$ cat src/rtl/alarm_ctrl.sv
// Alarm-clock user interface: button-driven time/alarm set FSM plus the
// alarm compare, ring timeout and snooze sequencer.
module alarm_ctrl #(
    parameter int RING_SECS  = 60,
    parameter int SNOOZE_MIN = 5
) (
    input  logic       clk,
    input  logic       rst,
    input  logic       tick,
    input  logic       btn_mode,
    input  logic       btn_up,
    input  logic       btn_stop,
    input  logic       alarm_en,
    input  logic [5:0] cur_hour,
    input  logic [5:0] cur_minute,
    input  logic [5:0] cur_second,
    output logic       set_time,
    output logic [5:0] key_hour,
    output logic [5:0] key_minute,
    output logic [5:0] alm_hour,
    output logic [5:0] alm_minute,
    output logic [2:0] mode,
    output logic       ringing,
    output logic       snoozed
);

    typedef enum logic [2:0] {
        RUN   = 3'd0,
        SET_H = 3'd1,
        SET_M = 3'd2,
        ALM_H = 3'd3,
        ALM_M = 3'd4
    } state_t;

    localparam logic [5:0] RING_CNT = 6'(RING_SECS);
    localparam logic [6:0] SNZ_ADD  = 7'(SNOOZE_MIN);

    localparam int B_MODE = 0;
    localparam int B_UP   = 1;
    localparam int B_STOP = 2;

    function automatic logic [5:0] inc_wrap(input logic [5:0] v, input logic [5:0] lim);
        return (v >= lim - 6'd1) ? 6'd0 : v + 6'd1;
    endfunction

    state_t     state_reg, state_next;
    logic [2:0] btn_rel_reg, btn_rel_next;
    logic [2:0] btn_lvl, btn_ev;
    logic [5:0] edit_h_reg, edit_h_next, edit_m_reg, edit_m_next;
    logic [5:0] key_hour_reg, key_hour_next, key_minute_reg, key_minute_next;
    logic       set_time_reg, set_time_next;
    logic [5:0] alm_hour_reg, alm_hour_next, alm_minute_reg, alm_minute_next;
    logic [5:0] snz_hour_reg, snz_hour_next, snz_minute_reg, snz_minute_next;
    logic       ringing_reg, ringing_next, snoozed_reg, snoozed_next;
    logic [5:0] ring_cnt_reg, ring_cnt_next, ring_cnt_inc;
    logic       arm_reg, arm_next;
    logic       target_match, trigger;
    logic [6:0] snz_sum;
    logic [5:0] snz_hour_calc, snz_minute_calc;

    assign btn_lvl = {btn_stop, btn_up, btn_mode};

    // History flops hold "was released last cycle"; clearing them in reset
    // means a button held through reset cannot produce an event.
    generate
        for (genvar gi = 0; gi < 3; gi++) begin : g_btn
            assign btn_rel_next[gi] = ~btn_lvl[gi];
            assign btn_ev[gi]       = btn_lvl[gi] & btn_rel_reg[gi];
        end
    endgenerate

    assign target_match = snoozed_reg
        ? (cur_hour == snz_hour_reg && cur_minute == snz_minute_reg)
        : (cur_hour == alm_hour_reg && cur_minute == alm_minute_reg);

    assign trigger = (state_reg == RUN) && alarm_en && !ringing_reg && arm_reg
                     && target_match && (cur_second == 6'd0);

    assign ring_cnt_inc = ring_cnt_reg + 6'd1;

    // Sum kept one bit wider so large snooze values cannot alias below 60.
    assign snz_sum = {1'b0, cur_minute} + SNZ_ADD;
    always_comb begin
        snz_minute_calc = snz_sum[5:0];
        snz_hour_calc   = cur_hour;
        if (snz_sum >= 7'd60) begin
            snz_minute_calc = 6'(snz_sum - 7'd60);
            snz_hour_calc   = inc_wrap(cur_hour, 6'd24);
        end
    end

    always_comb begin
        state_next      = state_reg;
        edit_h_next     = edit_h_reg;
        edit_m_next     = edit_m_reg;
        key_hour_next   = key_hour_reg;
        key_minute_next = key_minute_reg;
        set_time_next   = 1'b0;
        alm_hour_next   = alm_hour_reg;
        alm_minute_next = alm_minute_reg;
        snz_hour_next   = snz_hour_reg;
        snz_minute_next = snz_minute_reg;
        ringing_next    = ringing_reg;
        snoozed_next    = snoozed_reg;
        ring_cnt_next   = ring_cnt_reg;
        arm_next        = arm_reg;

        if (cur_second != 6'd0) begin
            arm_next = 1'b1;
        end

        if (ringing_reg) begin
            if (btn_ev[B_STOP]) begin
                ringing_next = 1'b0;
                snoozed_next = 1'b0;
            end else if (btn_ev[B_UP]) begin
                ringing_next    = 1'b0;
                snoozed_next    = 1'b1;
                snz_hour_next   = snz_hour_calc;
                snz_minute_next = snz_minute_calc;
            end else if (tick) begin
                ring_cnt_next = ring_cnt_inc;
                if (ring_cnt_inc == RING_CNT) begin
                    ringing_next = 1'b0;
                    snoozed_next = 1'b0;
                end
            end
        end else if (trigger) begin
            ringing_next  = 1'b1;
            arm_next      = 1'b0;
            ring_cnt_next = 6'd0;
        end

        // Buttons belong to the ring sequencer while the alarm sounds.
        if (!ringing_reg) begin
            case (state_reg)
                RUN: begin
                    if (btn_ev[B_MODE]) begin
                        edit_h_next = cur_hour;
                        edit_m_next = cur_minute;
                        state_next  = SET_H;
                    end
                end
                SET_H: begin
                    if (btn_ev[B_STOP])      state_next  = RUN;
                    else if (btn_ev[B_MODE]) state_next  = SET_M;
                    else if (btn_ev[B_UP])   edit_h_next = inc_wrap(edit_h_reg, 6'd24);
                end
                SET_M: begin
                    if (btn_ev[B_STOP]) begin
                        state_next = RUN;
                    end else if (btn_ev[B_MODE]) begin
                        set_time_next   = 1'b1;
                        key_hour_next   = edit_h_reg;
                        key_minute_next = edit_m_reg;
                        state_next      = ALM_H;
                    end else if (btn_ev[B_UP]) begin
                        edit_m_next = inc_wrap(edit_m_reg, 6'd60);
                    end
                end
                ALM_H: begin
                    if (btn_ev[B_STOP]) begin
                        state_next = RUN;
                    end else if (btn_ev[B_MODE]) begin
                        state_next = ALM_M;
                    end else if (btn_ev[B_UP]) begin
                        alm_hour_next = inc_wrap(alm_hour_reg, 6'd24);
                        snoozed_next  = 1'b0;
                    end
                end
                ALM_M: begin
                    if (btn_ev[B_STOP] || btn_ev[B_MODE]) begin
                        state_next = RUN;
                    end else if (btn_ev[B_UP]) begin
                        alm_minute_next = inc_wrap(alm_minute_reg, 6'd60);
                        snoozed_next    = 1'b0;
                    end
                end
                default: state_next = RUN;
            endcase
        end

        if (!alarm_en) begin
            ringing_next = 1'b0;
            snoozed_next = 1'b0;
        end
    end

    always_ff @(posedge clk or negedge rst) begin
        if (!rst) begin
            state_reg      <= RUN;
            btn_rel_reg    <= 3'b000;
            edit_h_reg     <= 6'd0;
            edit_m_reg     <= 6'd0;
            key_hour_reg   <= 6'd0;
            key_minute_reg <= 6'd0;
            set_time_reg   <= 1'b0;
            alm_hour_reg   <= 6'd6;
            alm_minute_reg <= 6'd0;
            snz_hour_reg   <= 6'd0;
            snz_minute_reg <= 6'd0;
            ringing_reg    <= 1'b0;
            snoozed_reg    <= 1'b0;
            ring_cnt_reg   <= 6'd0;
            arm_reg        <= 1'b1;
        end else begin
            state_reg      <= state_next;
            btn_rel_reg    <= btn_rel_next;
            edit_h_reg     <= edit_h_next;
            edit_m_reg     <= edit_m_next;
            key_hour_reg   <= key_hour_next;
            key_minute_reg <= key_minute_next;
            set_time_reg   <= set_time_next;
            alm_hour_reg   <= alm_hour_next;
            alm_minute_reg <= alm_minute_next;
            snz_hour_reg   <= snz_hour_next;
            snz_minute_reg <= snz_minute_next;
            ringing_reg    <= ringing_next;
            snoozed_reg    <= snoozed_next;
            ring_cnt_reg   <= ring_cnt_next;
            arm_reg        <= arm_next;
        end
    end

    assign set_time   = set_time_reg;
    assign key_hour   = key_hour_reg;
    assign key_minute = key_minute_reg;
    assign alm_hour   = alm_hour_reg;
    assign alm_minute = alm_minute_reg;
    assign mode       = state_reg;
    assign ringing    = ringing_reg;
    assign snoozed    = snoozed_reg;

endmodule

$ cat config.mk
export PLATFORM = asap7
export DESIGN_NAME = alarm_ctrl
export DESIGN_NICKNAME = d
export VERILOG_FILES = /design/src/rtl/alarm_ctrl.sv
export SDC_FILE = /design/constraint.sdc
export NUM_CORES = 1
export LEC_CHECK = 0
export ABC_AREA = 1
export BUFFER_PORTS_ARGS = -buffer_cell BUFx2_ASAP7_75t_R
export CORE_ASPECT_RATIO = 0.8
export CORE_UTILIZATION = 45
export CORNER = BC
export CTS_BUF_LIST = BUFx8_ASAP7_75t_R
export CTS_CLUSTER_DIAMETER = 20
export DETAILED_ROUTE_END_ITERATION = 10
export HOLD_SLACK_MARGIN = 10.0
export PLACE_DENSITY = 0.66
export RECOVER_POWER = 100
export SLEW_MARGIN = 20
export SYNTH_ARGS = -nofsm -noshare
export SYNTH_HDL_FRONTEND = slang
export SYNTH_SLANG_ARGS = --single-unit
$ cat constraint.sdc
# times in ps, capacitances in fF
create_clock -name clk -period 280 [get_ports clk]
set_input_delay 42 -clock clk [delete_from_list [all_inputs] [get_ports clk]]
set_output_delay 42 -clock clk [all_outputs]
set_load 5 [all_outputs]
==> metrics.txt, run 1 <==
Clk Latency, worst-skew pair 41 ps; final period utilization 85.2%; WHS 15.9 ps; Post-Synthesis Cells 493; starting density of the core 46.2%; post-synthesis compound-gate area fraction 17.9%; critical path arrival 265 ps; Routed Antenna Nets 0; largest cells by area after synthesis DFFASRHQNx1 36%, NOR2x1 8.4%, AO21x1 6.5%; CTS Root Cell BUFx8; TNS Setup 0 ps; CTS clock-pin slew for the worst setup and hold paths 12 ps; ant diodes 0; Adder-Cell Fraction of Synth Area 0%; drt total wl 1200 um; post-synthesis simple-gate area fraction 25.9%; M3 wire len 550 um; sw frac 41.2%; Max Freq 4.19 GHz; num rows 39; first-pass GRT wire length 2010 um; largest family of logic cells by synthesized area simple AND/OR/NAND/NOR gates; Commonest cells post-synth 69 x INVx1, 63 x DFFASRHQNx1, 63 x NOR2x1; leading area contributor after synthesis DFFASRHQNx1; largest net degree at the start of global routing 35; GRT overflow 0; Reg2Reg Setup Slack 42 ps; max_slew headroom 63.3%; Area Overhead vs Synth 14.3%; max cap viols 0; clock sinks 63; Sw Pwr 0.000681 W; fin crit period 238 ps; Worst IR Drop VDD 0.00574 V; measured slew at the worst slew-check pin 117 ps; CP Max Fanout 9; M2 WL 503 um; clk buf depth 2; Core Region 142 sq um; share of cells above drive strength 1 27.6%; vias per cell 6.29; area share of the largest cell type after synthesis 36.5%; port bufs 53; post-cts resize count 0; Avg WL per Cell 1.72 um; Internal 0.000973 W; Unique masters post-synth 37; TritonCTS clock tree done; class of the most critical setup path reg2reg; area of the die 198 sq um; DRC errors left 0; DR vias 4374; path category of the worst min-delay check in2reg; post-synthesis register bit count 63; die height 12.8 um; setup bufs post-CTS 0; Comb power frac 49.4%; XOR/XNOR Fraction of Synth Area 11.1%; CP Capture Type register; GPL Wtd Cong 0.577; final number of hold-violating endpoints 0; Seq/Total Area, Yosys 36.5%; RSZ-0062 raised after global routing false; Synthesis Warnings 1; H-tree depth 3; drt pass-1 iters 4; M4 WL post-DR 106 um; synthesized area 65.5 sq um; Clock Power Share 18.9%; Worst setup SP type register; Reg power frac 31.7%; ys flop type DFFASRHQNx1; Die Span X 15.5 um; CTS buffer count 9; count of final setup violators 0; run status completed; post-DP HPWL 932 um; Pins Over Slew Limit 0; initial DRC count 100; top-count cell post-synth INVx1; vias in the first global route 4217; clock skew 2.39 ps; Mapped Avg Cell Area 0.133 sq um; pwr/cell area 22100 mW/mm^2; Leakage 39.9 nW; hold buffers post-CTS 3; GRT Util Overall 7.80%; WP data required 306 ps; layout net count 637; Top-Level Pins 55; Post-synth ARST share 100%
-- power by group through the flow --
stage          Combinational (W)  Sequential (W)  Clock (W)
3_5_place_dp            0.000831        0.000533          0
5_1_grt                 0.000857        0.000533   0.000330
2_1_floorplan           0.000707        0.000521          0
4_1_cts                 0.000834        0.000527   0.000318
3_3_place_gp            0.000825        0.000531          0
6_report                0.000817        0.000524   0.000313
-- through the flow --
stage / instances / worst slack (ps) / instance area [sq um] / util, % / power, W
floorplan: 555 / 84.7 / 68.2 / - / 0.00123
global placement: 676 / 72.4 / 73.0 / 51.5 / 0.00136
detailed placement: 676 / 70.2 / 73.0 / 51.5 / 0.00136
CTS: 695 / 67.8 / 75.4 / 53.2 / 0.00168
global route: 695 / 32.2 / 74.8 / 52.8 / 0.00172
finish: 695 / 41.5 / 74.8 / 52.8 / 0.00165
-- worst paths after layout --
kind	start	depth (start not counted)	endpoint
worst max-delay path	ringing$_DFF_PN0_	6	alm_minute[3]$_DFFE_PN0P_
worst min-delay path	alarm_en	2	ringing$_DFF_PN0_
worst max register to register	ringing$_DFF_PN0_	6	alm_minute[3]$_DFFE_PN0P_
worst min register to register	snz_minute_reg[0]$_DFFE_PN0P_	1	snz_minute_reg[0]$_DFFE_PN0P_
max in group asynchronous	rst	2	key_hour[1]$_DFFE_PN0P_
min in group asynchronous	rst	1	alm_minute[0]$_DFFE_PN0P_
-- final cells by class --
| class | instances | area, sq um |
|---|---|---|
| Clock inverter | 6 | 0.437 |
| Timing Repair Buffer | 60 | 4.37 |
| Fill cell | 771 | 66.8 |
| Tap cell | 78 | 2.27 |
| Clock buffer | 10 | 1.75 |
| Sequential cell | 63 | 23.9 |
| Inverter | 82 | 3.66 |
| Tie cell | 64 | 2.80 |
| Multi-Input combinational cell | 332 | 35.6 |
-- routing by layer --
layer	part of all wire, %	track usage, %	vias up
M5	3.1	2.57	0
M1	-	-	1718
M4	8.9	2.83	34
M6	0	0	0
M2	42	18.6	2430
M3	46	14.5	192
M7	0	0	-
-- cell families (layout without fill, tap and decap cells) --
| logic type | Yosys count | after routing |
|---|---|---|
| AO/OA/AOI/OAI | 110 | 110 |
| buffers and inverters | 96 | 158 |
| XOR/XNOR | 45 | 45 |
| flip-flops | 63 | 63 |
| AND/OR/NAND/NOR | 177 | 177 |
| other | 2 | 64 |
-- worst max-delay path: stages, from the launching register on --
cell and delay [ps]:
DFFASRHQNx1 68, INVx1 40, NOR2x1 31, AND2x2 32
AND3x1 20, XOR2x1 22, NOR2x2 8
-- placed cells by master (no fill, tap or decap), types with 12 or more instances in the layout --
| cell type | count |
|---|---|
| INVx1 | 80 |
| NOR2x1 | 66 |
| DFFASRHQNx1 | 63 |
| TIEHIx1 | 63 |
| BUFx2 | 60 |
| AO21x1 | 49 |
| NAND2x1 | 47 |
| AND2x2 | 24 |
| XOR2x2 | 22 |
| AND3x1 | 21 |
| OA21x2 | 19 |
| XNOR2x2 | 18 |
| OAI21x1 | 12 |
(Power assumes the default switching activity.)
==> run 2: changes to the inputs <==
GPL_TIMING_DRIVEN = 0   (was not set)
==> run 2 against run 1 <==
Register-to-register slack better by 12 ps. Total power is 0.21% lower. Sequential cell count stayed put. Worst setup slack better by 12 ps. Global-route usage is 0.15 points lower. Via count is 0.30% lower. Clock skew is 0.10 ps lower. Cell area is 1.1% higher. Maximum frequency is 5.1% higher. Critical path type unchanged.
==> metrics.txt, run 2 (synthesized netlist as in run 1, its figures left out) <==
crit-path leading delay family simple AND/OR/NAND/NOR gates; placed instance area 73.8 sq um (+1.1%); GRT Util Overall 7.65% (-0.15 points); WP data required 307 ps (about the same); largest net degree at the start of global routing 64 (+83%); GPL Wtd Cong 0.569 (-1.3%); M3 wire len 533 um (-3.1%); Avg WL per Cell 1.69 um (-1.7%); CP bufs+invs 1 (unchanged); max cap viols 0 (unchanged); CTS clock-pin slew for the worst setup and hold paths 12 ps (about the same); Max Freq 4.41 GHz (+5.1%); path category of the worst min-delay check in2reg; post-DP HPWL 907 um (-2.7%); final period utilization 81.0% (-4.1 points); vias in the first global route 4124 (-2.2%); CP Max Fanout 10 (+1); TNS Setup 0 ps (unchanged); initial DRC count 61 (-39%); starting density of the core 46.2% (unchanged); class of the most critical setup path reg2reg; Area Overhead vs Synth 15.5%; run status completed; TritonCTS clock tree done; Worst IR Drop VDD 0.00585 V (+2.0%); Clk Latency, worst-skew pair 41 ps (about the same); Placed Cells 679 (+0.44%); area of the die 198 sq um (unchanged); clock skew 2.28 ps (-0.104 ps); Pins Over Slew Limit 0 (unchanged); critical path arrival 254 ps (-11 ps); CTS buffer count 9 (unchanged); clk buf depth 2 (unchanged); vias per cell 6.25 (-0.73%); DRC errors left 0 (unchanged); CP max stage delay 45 ps (-22 ps); max_slew headroom 23.2% (-40 points); DR vias 4361 (-0.30%); CP Capture Type register; CTS Root Cell BUFx8; fin crit period 227 ps (-11.6 ps); count of final setup violators 0 (unchanged); Final Core Density 53.4% (+0.59 points); clock sinks 63 (unchanged); Routed Antenna Nets 0 (unchanged); M4 WL post-DR 105 um (-0.94%); WHS 16.4 ps (+0.438 ps); Core Region 142 sq um (unchanged); M2 WL 499 um (-0.80%); port bufs 46 (-13%); Die Span X 15.5 um (unchanged); num rows 39 (unchanged); first-pass GRT wire length 1960 um (-2.4%); setup bufs post-CTS 0 (unchanged); ant diodes 0 (unchanged); layout net count 640 (+0.47%); post-cts resize count 0 (unchanged); H-tree depth 3 (unchanged); crit-path cells NOR2x1 > NOR2x2 > NAND2x1 > OA21x2 > NOR2x1 > INVx1 > AO21x1 > OA21x2; die height 12.8 um (unchanged); Final Non-Filler Cells 698 (+0.43%); measured slew at the worst slew-check pin 246 ps (+129 ps); pwr/cell area 21800 mW/mm^2 (-1.3%); Leakage 40.7 nW (+2.0%); GRT overflow 0 (unchanged); final number of hold-violating endpoints 0 (unchanged); Worst setup SP type register; critical path's slowest cell DFFASRHQNx1; fin area 75.6 sq um (+1.1%); commonest non-fill, non-tap cells in the layout 79 x INVx1, 66 x NOR2x1, 63 x DFFASRHQNx1, 63 x TIEHIx1, 56 x BUFx2; share of cells above drive strength 1 27.9% (+0.35 points); drt pass-1 iters 4 (unchanged); drt total wl 1180 um (-1.3%); commonest non-fill, non-tap cell in the layout INVx1; Top-Level Pins 55 (unchanged); RSZ-0062 raised after global routing false
-- run 2: worst register-to-register path: stages (launching register included) --
cell         delay, ps
DFFASRHQNx1         45
NOR2x1              27
NOR2x2              16
NAND2x1             21
OA21x2              23
NOR2x1              26
INVx1               24
AO21x1              15
OA21x2              15
-- run 2: what timing repair did --
item / 4_1_cts / 5_1_grt
hold endpoints to repair: 3 / 0
setup endpoints to repair: 0 / 0
hold buffers: 3 / 0
-- run 2: path summary, 6_finish.rpt --
check | slack [ps] | startpoint | depth (start not counted) | end
max | 53 | btn_rel_reg[2]$_DFF_PN0_ | 8 | edit_h_reg[3]$_DFFE_PN0P_
min | 16 | alarm_en | 2 | ringing$_DFF_PN0_
max reg2reg | 53 | btn_rel_reg[2]$_DFF_PN0_ | 8 | edit_h_reg[3]$_DFFE_PN0P_
min reg2reg | 42 | snz_hour_reg[1]$_DFFE_PN0P_ | 1 | snz_hour_reg[1]$_DFFE_PN0P_
max in group asynchronous | 163 | rst | 1 | alm_hour[1]$_DFFE_PN1P_
min in group asynchronous | 35 | rst | 1 | alm_minute[1]$_DFFE_PN0P_
-- run 2: layout make-up --
type                    instances  area (sq um)
plain buffers                  14          1.53
clock buffers                   9          1.57
clock inverters                 7         0.773
fillers                       790          66.0
inverters                      82          3.66
multi-input cells             332          35.6
flip-flops and latches         63          23.9
well taps                      78          2.27
tie cells                      64          2.80
repair buffers                 49          3.57
-- run 2: power by group --
part,switching [W],internal (W)
clock,0.000148,0.000159
combinational,0.000445,0.000375
sequential,0.0000935,0.000431
-- run 2: through the flow --
| step | total power, W | worst slack (ps) |
|---|---|---|
| after floorplan | 0.00123 | 84.7 |
| after global placement | 0.00136 | 69.2 |
| after detailed placement | 0.00137 | 69.1 |
| after CTS | 0.00168 | 66.8 |
| after global routing | 0.00172 | 42.6 |
| final | 0.00165 | 53.1 |
-- run 2: layer usage --
layer / vias to the layer above / part of all wire (%) / global-route usage [%]
M2: 2399 / 42 / 18.4
M6: 0 / 0 / 0
M3: 198 / 45 / 13.8
M5: 0 / 3.6 / 2.73
M1: 1724 / - / -
M7: - / 0 / 0
M4: 40 / 8.9 / 2.99
==> run 3: changes to the inputs <==
clock period = 210 ps   (was 280 ps; I/O delays follow)
==> run 3 against run 2 <==
Sequential power increased by 33%. Global-route usage hardly changed. Maximum frequency increased by 12%. Via count rose by 2.5%. Worst setup slack worse by 46 ps. Count of clock-buffer cells in the layout is the same. Critical path depth down 1. Hold slack got worse by 4.7 ps. Routed wire length up 0.68%. First-iteration DRC count is 26% higher. Clock power up 34%. Clock skew down 0.20 ps. Critical endpoint is now edit_m_reg[2]$_DFFE_PN0P_. Largest power group unchanged.
==> metrics.txt, run 3 (synthesized netlist as in run 1, its figures left out) <==
post-DP HPWL 907 um (unchanged); num rows 39 (unchanged); Core Region 142 sq um (unchanged); crit-path cells AND2x2 > NAND2x1 > AO21x1 > AND2x2 > OAI21x1 > INVx2 > AO21x1; DR vias 4469 (+2.5%); clk buf depth 2 (unchanged); fin crit period 203 ps (-24.3 ps); H-tree depth 3 (unchanged); M4 WL post-DR 106 um (+0.95%); max cap viols 0 (unchanged); WP data required 237 ps (-70 ps); path category of the worst min-delay check in2reg; class of the most critical setup path reg2reg; Routed Antenna Nets 0 (unchanged); Leakage 42.1 nW (+3.5%); port bufs 46 (unchanged); overall power 0.00224 W (+36%); Worst setup SP type register; clock sinks 63 (unchanged); Avg WL per Cell 1.68 um (-0.88%); area of the die 198 sq um (unchanged); largest net degree at the start of global routing 64 (unchanged); CP max stage delay 55 ps (+10 ps); Worst IR Drop VDD 0.00814 V (+39%); final period utilization 96.5% (+15 points); first-pass GRT wire length 1960 um (+0.31%); commonest non-fill, non-tap cell in the layout INVx1; Max Used Layer M5; measured slew at the worst slew-check pin 249 ps (+3.68 ps); Pins Over Slew Limit 0 (unchanged); Die Span X 15.5 um (unchanged); GRT overflow 0 (unchanged); RSZ-0062 raised after global routing false; DRC errors left 0 (unchanged); critical path's slowest cell DFFASRHQNx1; vias in the first global route 4149 (+0.61%); M2 WL 504 um (+1.0%); Final Core Density 54.4% (+1.0 points); Clk Latency, worst-skew pair 41 ps (about the same); GPL Wtd Cong 0.569 (unchanged); critical path arrival 229 ps (-24 ps); CTS clock-pin slew for the worst setup and hold paths 12 ps (about the same); Reg2Reg Setup Slack 7 ps (-46 ps); CP Capture Type register; TritonCTS clock tree done; count of final setup violators 0 (unchanged); Max Freq 4.94 GHz (+12%); starting density of the core 46.2% (unchanged); max_slew headroom 22.0% (-1.2 points); Top-Level Pins 55 (unchanged); run status completed; fillers 783 (-0.89%); CP Max Fanout 8 (-2); GRT Util Overall 7.67% (+0.014 points); TNS Setup 0 ps (unchanged); layout net count 651 (+1.7%); share of cells above drive strength 1 30.6% (+2.7 points); pwr/cell area 29000 mW/mm^2 (+33%); CTS Root Cell BUFx8; ant diodes 0 (unchanged); initial DRC count 77 (+26%); CTS buffer count 9 (unchanged); die height 12.8 um (unchanged); commonest non-fill, non-tap cells in the layout 76 x INVx1, 63 x NOR2x1, 63 x DFFASRHQNx1, 63 x TIEHIx1, 58 x BUFx2; vias per cell 6.30 (+0.89%); drt pass-1 iters 4 (unchanged); drt total wl 1190 um (+0.68%); clock skew 2.09 ps (-0.196 ps); M3 wire len 538 um (+0.94%); final number of hold-violating endpoints 0 (unchanged); Area Overhead vs Synth 17.8%
-- run 3: cell types whose count changed in the layout (fill, tap and decap cells not counted), sizes merged --
cell  change
BUF      +11
-- run 3: what timing repair did --
| item | 4_1_cts | 5_1_grt |
|---|---|---|
| hold buffers | 7 | 0 |
| setup buffers | 1 | 6 |
| hold endpoints to repair | 5 | 0 |
| pin swaps | 0 | 1 |
| resized for setup | 0 | 1 |
| setup endpoints to repair | 4 | 10 |
-- run 3: critical path, delay by kind of cell (launching register included) --
| family | cells | cell delay [ps] |
|---|---|---|
| AND/OR/NAND/NOR | 3 | 57 |
| flip-flops | 1 | 55 |
| buffers and inverters | 1 | 18 |
| AO/OA/AOI/OAI | 3 | 56 |
-- run 3: worst paths after layout --
kind,startpoint,to,cells past startpoint
max,mode[0]$_DFFE_PN0P_,edit_m_reg[2]$_DFFE_PN0P_,7
max in group asynchronous,rst,alm_hour[1]$_DFFE_PN1P_,1
min,cur_minute[0],snz_minute_reg[0]$_DFFE_PN0P_,3
min reg2reg,snz_hour_reg[1]$_DFFE_PN0P_,snz_hour_reg[1]$_DFFE_PN0P_,1
min in group asynchronous,rst,alm_minute[1]$_DFFE_PN0P_,1
max reg2reg,mode[0]$_DFFE_PN0P_,edit_m_reg[2]$_DFFE_PN0P_,7
-- run 3: cell type report --
type | instances | area [sq um] | area share [%]
sequential | 63 | 23.9 | 31.0
timing repair buffer | 60 | 4.45 | 5.77
clock buffer | 9 | 1.57 | 2.04
tie | 64 | 2.80 | 3.63
buffer | 14 | 1.65 | 2.14
inverter | 82 | 3.70 | 4.80
tap | 78 | 2.27 | 2.95
multi-input combinational | 332 | 36.0 | 46.7
clock inverter | 7 | 0.773 | 1.00
-- run 3: stage by stage --
step,setup WS [ps],cells,cell area (sq um),hold slack [ps]
floorplan,14.7,555,68.2,5.71
global placement,-0.782,679,73.8,37.8
detailed placement,-0.907,679,73.8,37.9
CTS,1.64,703,76.7,10.1
global route,2.29,709,77.1,10.0
finish,7.39,709,77.1,11.7
-- run 3: per-layer routing --
metal | track usage [%] | up-vias
M4 | 2.97 | 38
M1 | - | 1746
M7 | 0 | -
M2 | 18.4 | 2489
M3 | 13.9 | 196
M6 | 0 | 0
M5 | 2.61 | 0
-- run 3: power breakdown --
group          total [W]  switching [W]  internal (W)
combinational    0.00113       0.000611      0.000520
clock           0.000409       0.000198      0.000211
sequential      0.000697       0.000122      0.000575
